$ cat src/rtl/comparador_constante_seq.sv
// ============================================================================
// Module   : comparador_constante_seq
// Brief    : Registered, maskable comparator of a sample stream against a
//            programmable reference, with match counter and run detector.
// Revision : 1.0 - initial release
// ============================================================================
`default_nettype none

module comparador_constante_seq #(
    parameter int WIDTH = 4,
    parameter int CNT_W = 8,
    parameter int RUN_W = 4
) (
    input  logic             clk,
    input  logic             rst_n,
    input  logic             in_valid_i,
    input  logic [WIDTH-1:0] x_i,
    input  logic             ref_we_i,
    input  logic [WIDTH-1:0] ref_val_i,
    input  logic [WIDTH-1:0] ref_mask_i,
    input  logic [1:0]       mode_i,
    input  logic [RUN_W-1:0] run_len_i,
    input  logic             clr_i,
    output logic             out_valid_o,
    output logic             eq_o,
    output logic             lt_o,
    output logic             gt_o,
    output logic             q_o,
    output logic             detect_o,
    output logic [CNT_W-1:0] match_cnt_o
);

    localparam logic [1:0] MODE_EQ = 2'b00;
    localparam logic [1:0] MODE_NE = 2'b01;
    localparam logic [1:0] MODE_LT = 2'b10;
    localparam logic [1:0] MODE_GT = 2'b11;

    logic [WIDTH-1:0] ref_val_q,  ref_val_d;
    logic [WIDTH-1:0] ref_mask_q, ref_mask_d;
    logic             out_valid_q, out_valid_d;
    logic             eq_q, eq_d;
    logic             lt_q, lt_d;
    logic             gt_q, gt_d;
    logic             res_q, res_d;
    logic             detect_q, detect_d;
    logic [CNT_W-1:0] match_cnt_q, match_cnt_d;
    logic [RUN_W-1:0] run_q, run_d;

    logic [WIDTH-1:0] xm, rm;
    logic             cmp_eq, cmp_lt, cmp_gt, q_next;
    logic [RUN_W-1:0] run_thr;

    // The comparison always uses the reference currently held, so a sample
    // arriving alongside ref_we sees the old value.
    always_comb begin
        xm     = x_i & ref_mask_q;
        rm     = ref_val_q & ref_mask_q;
        cmp_eq = (xm == rm);
        cmp_lt = (xm < rm);
        cmp_gt = (xm > rm);
    end

    always_comb begin
        q_next = cmp_eq;
        case (mode_i)
            MODE_EQ: q_next = cmp_eq;
            MODE_NE: q_next = ~cmp_eq;
            MODE_LT: q_next = cmp_lt;
            MODE_GT: q_next = cmp_gt;
            default: q_next = cmp_eq;
        endcase
    end

    assign run_thr = (run_len_i == '0) ? RUN_W'(1) : run_len_i;

    always_comb begin
        ref_val_d   = ref_val_q;
        ref_mask_d  = ref_mask_q;
        out_valid_d = in_valid_i;
        eq_d        = eq_q;
        lt_d        = lt_q;
        gt_d        = gt_q;
        res_d       = res_q;
        run_d       = run_q;
        detect_d    = detect_q;
        match_cnt_d = match_cnt_q;

        if (ref_we_i) begin
            ref_val_d  = ref_val_i;
            ref_mask_d = ref_mask_i;
        end

        if (in_valid_i) begin
            eq_d  = cmp_eq;
            lt_d  = cmp_lt;
            gt_d  = cmp_gt;
            res_d = q_next;
        end

        // clr wins over a same-cycle sample for all counting state.
        if (clr_i) begin
            run_d       = '0;
            detect_d    = 1'b0;
            match_cnt_d = '0;
        end else if (in_valid_i) begin
            if (q_next) begin
                if (run_q != '1) begin
                    run_d = run_q + RUN_W'(1);
                end
                if (match_cnt_q != '1) begin
                    match_cnt_d = match_cnt_q + CNT_W'(1);
                end
            end else begin
                run_d = '0;
            end
            detect_d = (run_d >= run_thr);
        end
    end

    always_ff @(posedge clk or negedge rst_n) begin
        if (!rst_n) begin
            ref_val_q   <= '0;
            ref_mask_q  <= '1;
            out_valid_q <= 1'b0;
            eq_q        <= 1'b0;
            lt_q        <= 1'b0;
            gt_q        <= 1'b0;
            res_q       <= 1'b0;
            run_q       <= '0;
            detect_q    <= 1'b0;
            match_cnt_q <= '0;
        end else begin
            ref_val_q   <= ref_val_d;
            ref_mask_q  <= ref_mask_d;
            out_valid_q <= out_valid_d;
            eq_q        <= eq_d;
            lt_q        <= lt_d;
            gt_q        <= gt_d;
            res_q       <= res_d;
            run_q       <= run_d;
            detect_q    <= detect_d;
            match_cnt_q <= match_cnt_d;
        end
    end

    assign out_valid_o = out_valid_q;
    assign eq_o        = eq_q;
    assign lt_o        = lt_q;
    assign gt_o        = gt_q;
    assign q_o         = res_q;
    assign detect_o    = detect_q;
    assign match_cnt_o = match_cnt_q;

endmodule

`default_nettype wire

$ cat config.mk
export PLATFORM = asap7
export DESIGN_NAME = comparador_constante_seq
export DESIGN_NICKNAME = d
export VERILOG_FILES = /design/src/rtl/comparador_constante_seq.sv
export SDC_FILE = /design/constraint.sdc
export NUM_CORES = 1
export LEC_CHECK = 0
export BUFFER_PORTS_ARGS = -buffer_cell BUFx2_ASAP7_75t_R
export CAP_MARGIN = 20
export CORE_ASPECT_RATIO = 2
export CORE_MARGIN = 0.5
export CORE_UTILIZATION = 35
export CORNER = BC
export DETAILED_ROUTE_END_ITERATION = 8
export PLACE_DENSITY_LB_ADDON = 0.2
export SYNTH_ARGS = -nofsm -noshare
export SYNTH_HDL_FRONTEND = slang
export SYNTH_SLANG_ARGS = --single-unit
$ cat constraint.sdc
# times in ps, capacitances in fF
create_clock -name clk -period 340 [get_ports clk]
set_input_delay 68 -clock clk [delete_from_list [all_inputs] [get_ports clk]]
set_output_delay 68 -clock clk [all_outputs]
set_load 2 [all_outputs]
==> flow_results.org, run 1 <==
** Floorplan
- The floorplan step set the die width to 6.725 microns.
- The initial utilization of the core area, before any placement, comes to a little over a third.
- The floorplan step defined a die boundary enclosing 83.73 sq um.
- Die Span Y :: 12.45 microns
- For this design the top-level I/O count stands at 37.
- After floorplanning, the core was divided into 42 placement rows.
- Area of the placeable core :: 64.30 sq um

** Timing
- The worst path in the final design needs a cycle of 266.6 ps, including I/O delays and setup.
- The worst path meets setup with 73.43 ps of slack.
- The max-slew violation count came to 0.
- Layout Skew :: 1.903 ps
- Post-route fraction of the period consumed by the critical path :: 78.40%
- In the final timing run, aggregate negative setup slack is 0 ps.
- Setup repair after global routing left no endpoint under its margin.
- Setup violations remaining at the end of the flow were counted as 0.
- For the pin with the worst max-slew slack, the measured transition is 93.09 ps.
- The final-report hold violation count was 0.
- Slew headroom :: 70.91%
- Derived from the worst setup path, the maximum achievable clock frequency is 3.751 GHz.

** Placement
- HPWL reported at the end of detailed placement :: 311.6 microns
- Routability-driven placement finished with a final weighted congestion of slightly below 0.5.
- Buffers placed on the I/O ports in this run total 36.
- Pre-CTS WS :: roughly 52 ps

** Final layout
- Ant. Diodes :: 0
- Count of fill cells added during filler insertion :: 369
- The final layout contains 251 nets.
- Storage cell area :: 9.856 sq um
- Fraction of layout instances using a drive strength above 1 :: 32.74%
- Compared with the post-synthesis result, the final layout area differs by 25.92%.
- The multi-input combinational cells in the finished layout cover a total of 11.33 sq um.

** Clock tree
- Number of hold buffers added after cts :: 0
- Clk slew on worst S/H paths :: approximately 19 ps
- TritonCTS clock tree :: done
- Maximum count of clock buffers along a single path :: 2
- Root buffer cell :: BUFx4
- Clock insertion delay at the later pin of the skew report :: between 40 and 50 ps
- Number of gates resized after cts :: 0
- H-tree levels :: 1
- Buffers inserted during post-CTS setup optimization :: 0
- The clock drives 26 sinks.
- Buffers inserted during clock tree synthesis total 3.

** Outcome
- Outcome :: finished, final reports clean

** Route
- For this block, wires on M2 add up to 162 microns.
- Remaining DRCs :: 0
- First-pass DRT Iterations :: 4
- For this block, the via count after detailed routing is 1,642.
- M4 Routed Length :: around 27 microns
- Per-cell routed wire length :: 1.316 microns
- M3 routed WL :: 206 microns
- Detail-routed via count per cell :: 5.297
- Remaining number of nets flagged by the antenna check after routing :: 0
- Routed wire length :: 408 microns
- Initial DRC Count :: 33

** Worst setup path
- In this run the register-to-register setup slack is around 73 ps.
- The critical path ends at match_cnt_o[5]$_DFFE_PN0P_.
- Timing startpoint of the critical path :: ref_mask_q[0]$_DFFE_PN1P_
- Measured in cells, the most critical reg-to-reg path has a length of 7.
- STA classifies the critical path endpoint as a flop.
- Capture instance of the worst register-to-register path :: match_cnt_o[5]$_DFFE_PN0P_
- The worst setup path is of the reg2reg kind.
- Startpoint type of the worst setup path :: flop
- Worst EP arrival :: 294 ps
- At the worst endpoint, the required time is 368 ps.
- The worst register-to-register path begins at ref_mask_q[0]$_DFFE_PN1P_.
- Of all nets on the critical path, the largest fanout is 12.

** Logic synthesis
- Summed instance area of the synthesized netlist :: 22.95 sq um
- The share of the Yosys chip area taken by registers is a little over two fifths.
- Yosys cell types :: 31
- After synthesis the netlist holds a flip-flop and latch count of 26.
- Number of warnings reported in the yosys synthesis log :: 1
- Synthesized area divided by synthesized cell count :: roughly 0.14 sq um
- Number of cells produced by synthesis :: roughly 170

** Power and ir drop
- Areal power density over the cells :: 7782 nW/um^2
- IR analysis of the VDD net gives a maximum drop of between 3000 and 4000 uV.
- Leakage power summed over all cells :: approximately 0.013 uW

** GRT
- For this run, the total global-route usage over all layers was measured as under 10%.
- Number of global-route vias before repair :: between 1,500 and 2,000
- After global routing the overflow that remains totals 0.
- Maximum number of pins on one net before global-route repair :: 27
- The first global-routing pass estimated 680 microns of wire.

** Flow run
- Max Cap Viol :: 0

** Worst hold path
- Cells on Worst Hold Path :: 2
- Worst hold path class :: in2reg
==> through the flow <==
step / power, uW / utilization, % / hold WS [ps] / instance area, sq um / instances
floorplan: 156.4 / - / 42.00 / 24.04 / 193
global placement: 172.4 / 44.47 / 44.15 / 28.59 / 307
detailed placement: 173.1 / 44.47 / 44.59 / 28.59 / 307
CTS: 227.7 / 44.94 / 36.23 / 28.90 / 310
global route: 234.2 / 44.94 / 35.52 / 28.90 / 310
finish: 224.9 / 44.94 / 37.64 / 28.90 / 310
==> cell type report <==
type,count,area share (%)
Clock buffer,3,1.060
Inverter,27,4.137
Multi-Input combinational cell,108,39.20
Sequential cell,26,34.11
Tap cell,84,8.476
Tie cell,26,3.935
Timing Repair Buffer,36,9.082
==> where the power goes <==
group	switching (uW)	internal, uW	total (uW)
registers	7.99	88.8	96.8
logic	39.4	34.4	73.8
clock network	32.9	21.5	54.3
total	80.2	145	225
==> cells in the mapped netlist (all sizes together) <==
library cell,count,share of area (%)
OR3,4,1.5
AO222,1,0.76
TIEHI,1,0.19
DFFASRHQN,26,43
NAND2,7,2.7
AOI21,5,2.5
OAI21,2,1.0
INV,27,5.2
OA211,4,2.0
AO21,20,7.6
OA31,1,0.95
NOR2,17,6.5
XOR2,4,2.8
AND4,1,0.44
OR2,6,2.3
OR4,1,0.44
AND2,2,0.76
OAI22,2,1.3
AND3,10,3.9
AO32,2,1.0
NAND3,1,1.3
OA21,11,4.9
BUF,6,2.3
AOI211,3,2.3
OA33,1,0.64
OA22,2,1.3
OR5,1,0.51
==> critical path: stages, from the launching register on <==
cell and delay [ps]:
DFFASRHQNx1 55, OR2x2 21, OA33x2 26, AO32x1 30, OA211x2 30, OA211x2 43, NAND3x2 23, AND3x2 22
==> layout by cell type, fill, tap and decap left out, types with 3 or more instances in the layout <==
| cell type | Yosys | layout |
|---|---|---|
| AOI21x1 | 5 | 5 |
| OR3x1 | 4 | 4 |
| NAND2x1 | 7 | 7 |
| BUFx2 | 4 | 36 |
| BUFx4 | 0 | 3 |
| OA211x2 | 4 | 4 |
| OA21x2 | 11 | 11 |
| AND3x1 | 9 | 9 |
| AO21x1 | 20 | 20 |
| AOI211x1 | 3 | 3 |
| XOR2x2 | 4 | 4 |
| TIEHIx1 | 1 | 26 |
| DFFASRHQNx1 | 26 | 26 |
| OR2x2 | 6 | 6 |
| INVx1 | 26 | 26 |
| NOR2x1 | 17 | 17 |
==> cells by family after synthesis <==
group	synth area share [%]
buf+inv	7.497
other cells	0.1906
xor+xnor	2.795
simple gates	20.27
flops	42.95
compound gates	26.30
==> sequential cells by signal, summed over array words and instances, names as in the netlist <==
signal       cells
detect_o         1
ref_val_q        4
gt_o             1
out_valid_o      1
match_cnt_o      8
lt_o             1
run_q            4
q_o              1
ref_mask_q       4
eq_o             1
==> routing by layer <==
layer  share of wire [%]  up-vias  global-route usage (%)
M1                     -      657                       -
M2                    40      900                   15.14
M3                    50       65                   12.68
M4                   6.6       20                   1.626
M5                   2.9        0                   2.699
M6                     0        0                       0
M7                     0        -                       0
==> worst min-delay path by stage <==
| stage | from | endpoint |
|---|---|---|
| floorplan | match_cnt_o[6]$_DFFE_PN0P_ | match_cnt_o[6]$_DFFE_PN0P_ |
| global placement | match_cnt_o[6]$_DFFE_PN0P_ | match_cnt_o[6]$_DFFE_PN0P_ |
| detailed placement | match_cnt_o[6]$_DFFE_PN0P_ | match_cnt_o[6]$_DFFE_PN0P_ |
| CTS | ref_val_i[1] | ref_val_q[1]$_DFFE_PN0P_ |
| global route | ref_mask_i[0] | ref_mask_q[0]$_DFFE_PN1P_ |
| finish | ref_val_i[1] | ref_val_q[1]$_DFFE_PN0P_ |
(Power assumes the default switching activity.)
==> inputs of run 2 (changes only) <==
- clock period: 340 -> 250 ps (I/O delays scaled with it)
==> run 2 against run 1 <==
Hold slack got worse by 18 ps. Core utilization increased by 0.91 points. Non-clock buffer count increased by 6. Sequential cell count unchanged. Clock skew increased by 0.19 ps. Global-route usage decreased by 0.35 points. Largest cell class unchanged. Via count increased by 1.9%. Worst setup slack got worse by 67 ps.
==> flow_results.org, run 2 (synthesis results as in run 1) <==
** Placement
- Pre-CTS WS :: 2.646 ps
- The number of placed instances, taps included, is ~310.
- Routability Congestion :: 0.5032
- Input and output buffers added on the ports amount to 36.
- Instance area at placement :: 29.17 sq um
- Detailed placement ended at an HPWL of between 300 and 400 microns.

** Floorplan
- Number of placement rows :: 42
- Once the floorplan was initialized, standard cells occupied 35.69% of the core.
- Area of the placeable core :: 64.30 sq um
- From bottom edge to top edge, the die measures roughly 12 microns.
- In this run the horizontal extent of the chip is 6.725 microns.
- IO Pins :: 37
- The die covers 83.73 sq um.

** Worst hold path
- The worst hold path was traced through 2 stages.
- The startpoint identified for the worst hold timing path is ref_mask_i[2].
- For hold timing, the worst endpoint is ref_mask_q[2]$_DFFE_PN1P_.
- The min-delay analysis places its worst path in the category in2reg.

** Clock tree
- Clock latency on the worst-skew pair, taken at its later pin, is 40 ps.
- The clock net in this run drives a total of 26 sinks.
- H-tree levels :: 1
- CTS placed an instance of BUFx4 at the clock tree root.
- Clock-pin slew was measured on the worst setup and hold paths at roughly 19 ps.
- In this run, post-CTS hold repair placed 0 buffers.
- In this run, post-CTS repair resized a total of 0 instances.
- Once the clock tree was built, the setup fixing pass inserted 0 buffers.
- The number of clock buffers added by TritonCTS is 3.
- Maximum count of clock buffers along a single path :: 2
- TritonCTS clock tree :: done

** Power and ir drop
- Areal power density over the cells :: roughly 11,000 nW/um^2
- Leakage power summed over all cells :: 0.01351 uW
- IR analysis of the VDD net gives a maximum drop of 4812 uV.

** Worst setup path
- STA puts the critical path data required time at 277 ps.
- Worst R2R Path Depth :: 8
- Reg-to-reg startpoint :: ref_val_q[2]$_DFFE_PN0P_
- Worst EP arrival :: 271 ps
- Capture instance of the worst register-to-register path :: match_cnt_o[3]$_DFFE_PN0P_
- Critical setup path kind :: reg2reg
- The worst setup path is launched from a flop.
- In this run the register-to-register setup slack is 7 ps.
- Largest driver fanout on the critical path :: 11
- Endpoint type of the worst setup path :: flop

** Timing
- Tmin final :: 243.1 ps
- Layout Skew :: 2.097 ps
- Max-slew violation count :: 0
- Slew headroom :: 72.06%
- The worst path meets setup with around 6.9 ps of slack.
- The worst path uses 97.25% of the clock period.
- Setup Viol. Count Final :: 0
- The final-report hold violation count is 0.
- Setup repair after global routing left no endpoint under its margin.
- Worst hold-check slack :: between 15 and 20 ps
- Pin slew with the least headroom to its limit :: 89.41 ps
- Accumulated negative setup slack :: 0 ps
- Timing would allow up to 4.113 GHz.

** Route
- The count of nets left with antenna violations once routing finished came out at 0.
- Remaining DRCs :: 0
- The first detailed-routing pass took 2 iterations.
- In the routed layout, each cell is associated on average with a via count of 5.297.
- The routed design has 395 microns of wire.
- Dividing the detail-routed wire length by the instance count gives 1.250 microns.
- Across all layers, the routed design uses between 1,500 and 2,000 vias.
- The first routing iteration left 22 violations.

** Final layout
- Total number of nets in the final design :: roughly 260
- In the layout the commonest cells are BUFx2, INVx1, DFFASRHQNx1, TIEHIx1, AO21x1.
- The finished cells cover 29.48 sq um.
- 0 antenna diodes ended up in the layout.
- Max reg flops :: 8
- The post-route netlist has 34.48% of its cells at a drive strength greater than 1.
- Most frequent standard cell in the layout excluding fill and tap cells :: BUFx2
- Synthesis-to-layout area growth :: 28.46%
- Once layout is complete, the cells apart from fillers number 316.

** GRT
- Entering global routing, the biggest net connects 27 pins.
- The number of global-route vias before repair was approximately 1,600.
- Overall Global Routing Usage :: approximately 6.2%
- For this run the aggregate overflow at the end of global routing stands at 0.
- Wire length of the first global-routing pass :: approximately 670 microns

** Outcome
- Outcome :: finished, final reports clean

** Flow run
- Max Cap Viol :: 0
[run 2: stage by stage]
step	power, uW	util, %
after floorplan	212.7	-
after global placement	241.6	45.37
after detailed placement	242.2	45.37
after CTS	315.4	45.85
after global routing	323.2	45.85
final	311.7	45.85
[run 2: worst max path at each step]
stage,from,to,depth (start not counted)
finish,ref_val_q[2]$_DFFE_PN0P_,match_cnt_o[3]$_DFFE_PN0P_,8
global route,ref_val_q[2]$_DFFE_PN0P_,match_cnt_o[3]$_DFFE_PN0P_,8
CTS,ref_val_q[2]$_DFFE_PN0P_,match_cnt_o[0]$_DFFE_PN0P_,8
detailed placement,x_i[1],match_cnt_o[3]$_DFFE_PN0P_,9
global placement,x_i[1],match_cnt_o[3]$_DFFE_PN0P_,9
floorplan,ref_mask_q[0]$_DFFE_PN1P_,match_cnt_o[5]$_DFFE_PN0P_,8
[run 2: area by class of cell]
| class | instances | area, sq um |
|---|---|---|
| Fill cell | 364 | 34.82 |
| Multi-Input combinational cell | 108 | 11.33 |
| Sequential cell | 26 | 9.856 |
| Timing Repair Buffer | 42 | 3.208 |
| Tap cell | 84 | 2.449 |
| Inverter | 27 | 1.196 |
| Tie cell | 26 | 1.137 |
| Clock buffer | 3 | 0.3062 |
[run 2: layer usage]
layer / wire [microns] / track usage (%)
M7: 0 / 0
M3: 198 / 12.42
M4: 23 / 0.9969
M2: 165 / 15.22
M6: 0 / 0
M5: 7 / 1.599
[run 2: critical path, stage by stage (launching register included)]
cell         delay (ps)
DFFASRHQNx1          53
OA211x2              35
AO21x1               17
AO32x1               24
OA211x2              24
OA211x2              29
BUFx6f               20
NAND2x1               9
AND3x1               18
[run 2: where the power goes]
group	internal (uW)	switching [uW]	total (uW)
Combinational	52.5	55.3	108
Sequential	121	10.2	131
Clock	29.2	43.7	72.9
==> inputs of run 3 (changes only) <==
- clock period: 250 -> 305 ps (I/O delays scaled with it)
==> run 3 against run 2 <==
Power fell by 19%. Clock power fell by 16%. Sequential cell count did not move. First-iteration DRC count increased by 41%. Hold slack improved by 9.4 ps. Global-route usage grew 0.34 points. Critical endpoint is now match_cnt_o[5]$_DFFE_PN0P_. Largest power group unchanged.
==> flow_results.org, run 3 (synthesis results as in run 1) <==
** Outcome
- Outcome :: finished, final reports clean

** Timing
- For this run, the top clock speed supported by timing is 3.746 GHz.
- The max-slew violation count is 0.
- Accumulated negative setup slack :: 0 ps
- RSZ-0062 raised after global routing :: false
- Setup violations remaining at the end of the flow were counted as 0.
- Counting I/O delays and the setup requirement, the final critical path takes 266.9 ps.
- Clock skew on the completed layout was measured at 2.616 ps.
- The final-report hold violation count came to 0.
- Slew headroom :: 69.79%
- Final setup margin :: roughly 38 ps
- Dividing the final minimum period by the clock period gives 87.52%.
- Pin slew with the least headroom to its limit :: 96.68 ps

** Route
- Routed wire length :: between 400 and 500 microns
- Per-cell routed wire length :: around 1.3 microns
- First-pass DRT Iterations :: 2
- Wire segments on M3 add up to between 200 and 250 microns in the final route.
- The highest layer touched by signal routing is M5.
- In this run, the number of DRC markers left after iteration 0 of detailed routing was 31.
- M4 Routed Length :: 31 microns
- M2 routed wirelength after detailed routing :: 163 microns
- The count of nets left with antenna violations once routing finished came out at 0.
- Dividing the detail-routed via count by the number of cells gives 5.423.
- For this run, design rule violations remaining after detail routing come to 0.
- The routed layout has between 1,500 and 2,000 vias.

** Placement
- Instance area at placement :: between 20 and 30 sq um
- At the end of routability-driven placement, the weighted congestion stood at 0.4845.
- Before CTS, the worst setup slack after placement is 24.46 ps.
- Once detailed placement completed, the half-perimeter wirelength came to 311.8 microns.
- The count of buffers added on input and output ports is 36.

** Final layout
- Fraction of layout instances using a drive strength above 1 :: 32.74%
- Count of fill cells added during filler insertion :: 354
- Commonest non-fill, non-tap cells in the layout :: BUFx2, INVx1, DFFASRHQNx1, TIEHIx1, AO21x1
- Final Cell Area :: 28.90 sq um
- Relative to the synthesized area, the layout overhead comes to 25.92%.
- At the end of the flow, the number of nets in the layout was between 200 and 300.
- Max reg flops :: 8
- Most frequent standard cell in the layout excluding fill and tap cells :: BUFx2
- Ant. Diodes :: 0

** Worst hold path
- The worst hold path belongs to the class in2reg.
- The worst hold path was traced through 2 stages.
- Endpoint, Worst Hold :: ref_mask_q[3]$_DFFE_PN1P_
- The worst hold path begins at ref_mask_i[3].

** Worst setup path
- Capture instance of the worst register-to-register path :: match_cnt_o[5]$_DFFE_PN0P_
- In this run the register-to-register setup slack is 38 ps.
- Worst R2R Path Depth :: 7
- STA puts the critical path data required time at approximately 330 ps.
- Startpoint type of the worst setup path :: flop
- Data on the critical path arrives at its endpoint at 295 ps.
- Largest driver fanout on the critical path :: 12
- Endpoint type of the worst setup path :: flop
- The startpoint identified for the worst register-to-register timing path is ref_mask_q[0]$_DFFE_PN1P_.
- The worst setup path is of the reg2reg kind.

** Floorplan
- 37 I/O pins were placed.
- DIE WIDTH :: roughly 6.7 microns
- Die Span Y :: 12.45 microns
- Number of placement rows :: 42
- Area of the placeable core :: 64.30 sq um
- Starting density of the core :: 35.69%
- Area of the die :: 83.73 sq um

** Power and ir drop
- Combinational logic is responsible for about 33% of the overall power.
- Summed over all cells, the static leakage comes to 0.01297 uW.
- Sequential cells account for ~43% of the total power.
- Net Switching :: 89.99 uW
- The internal power of the cells totals 161.2 uW.
- The clock network is responsible for 24.4% of the overall power.
- Maximum vdd ir drop :: 4014 uV
- Switching fraction of total power :: 35.83%
- Areal power density over the cells :: slightly below 9000 nW/um^2

** Clock tree
- The tree built by TritonCTS fans out to 26 sinks.
- Clk slew on worst S/H paths :: about 20 ps
- H-tree levels :: 1
- TritonCTS created 3 clock buffers.
- Post-CTS timing repair inserted 0 buffers for setup.
- TritonCTS built the clock tree.
- Maximum count of clock buffers along a single path :: 2
- Root buffer cell :: BUFx4
- Number of hold buffers added after cts :: 0
- Clock insertion delay at the later pin of the skew report :: a little over 40 ps
- Gates resized during post-CTS repair numbered 0.

** GRT
- The first global-routing pass estimated 684 microns of wire.
- The number of global-route vias before repair came to 1,605.
- Maximum number of pins on one net before global-route repair :: 27
- Overall Global Routing Usage :: under 10%
- Overflow after GRT :: 0

** Flow run
- Max Cap Viol :: 0
run 3: power by group through the flow:
stage               sequential [uW]  clock, uW  combinational, uW
finish                          108       61.2               82.1
global route                    108       67.1               86.1
CTS                             108       63.5               82.6
detailed placement              111          0               82.3
global placement                110          0               81.9
floorplan                       110          0               64.8
run 3: area by class of cell:
class                   instances  area [sq um]  share of cell area [%]
well taps                      84         2.449                   8.476
inverters                      27         1.196                   4.137
clock buffers                   3        0.3062                   1.060
tie cells                      26         1.137                   3.935
flip-flops and latches         26         9.856                   34.11
multi-input cells             108         11.33                   39.20
repair buffers                 36         2.624                   9.082
run 3: per-stage QoR:
stage / power, uW / cells / hold slack (ps) / util [%]
after floorplan: 174.3 / 193 / 35.21 / -
after global placement: 192.2 / 307 / 44.15 / 44.47
after detailed placement: 192.9 / 307 / 45.86 / 44.47
after CTS: 254.1 / 310 / 29.09 / 44.94
after global routing: 261.6 / 310 / 28.32 / 44.94
final: 251.2 / 310 / 29.34 / 44.94
run 3: how the worst max path moves through the flow:
stage          cells past startpoint  slack [ps]                 startpoint                         end
2_1_floorplan                      8          53                     x_i[1]  match_cnt_o[5]$_DFFE_PN0P_
3_3_place_gp                       8          26                     x_i[1]  match_cnt_o[5]$_DFFE_PN0P_
3_5_place_dp                       8          24                     x_i[1]  match_cnt_o[5]$_DFFE_PN0P_
4_1_cts                            7          40  ref_mask_q[0]$_DFFE_PN1P_  match_cnt_o[5]$_DFFE_PN0P_
5_1_grt                            7          35  ref_mask_q[0]$_DFFE_PN1P_  match_cnt_o[5]$_DFFE_PN0P_
6_report                           7          38  ref_mask_q[0]$_DFFE_PN1P_  match_cnt_o[5]$_DFFE_PN0P_
run 3: routing by layer:
metal | global-route usage (%) | vias to the layer above
M4 | 1.417 | 20
M3 | 12.61 | 88
M6 | 0 | 0
M7 | 0 | -
M1 | - | 657
M2 | 15.27 | 916
M5 | 2.799 | 0
run 3: worst max-delay path, cell delays in order (launching register included):
cell and delay (ps):
DFFASRHQNx1 56, OR2x2 21, OA33x2 26, AO32x1 29, OA211x2 30, OA211x2 43
NAND3x2 23, AND3x2 22
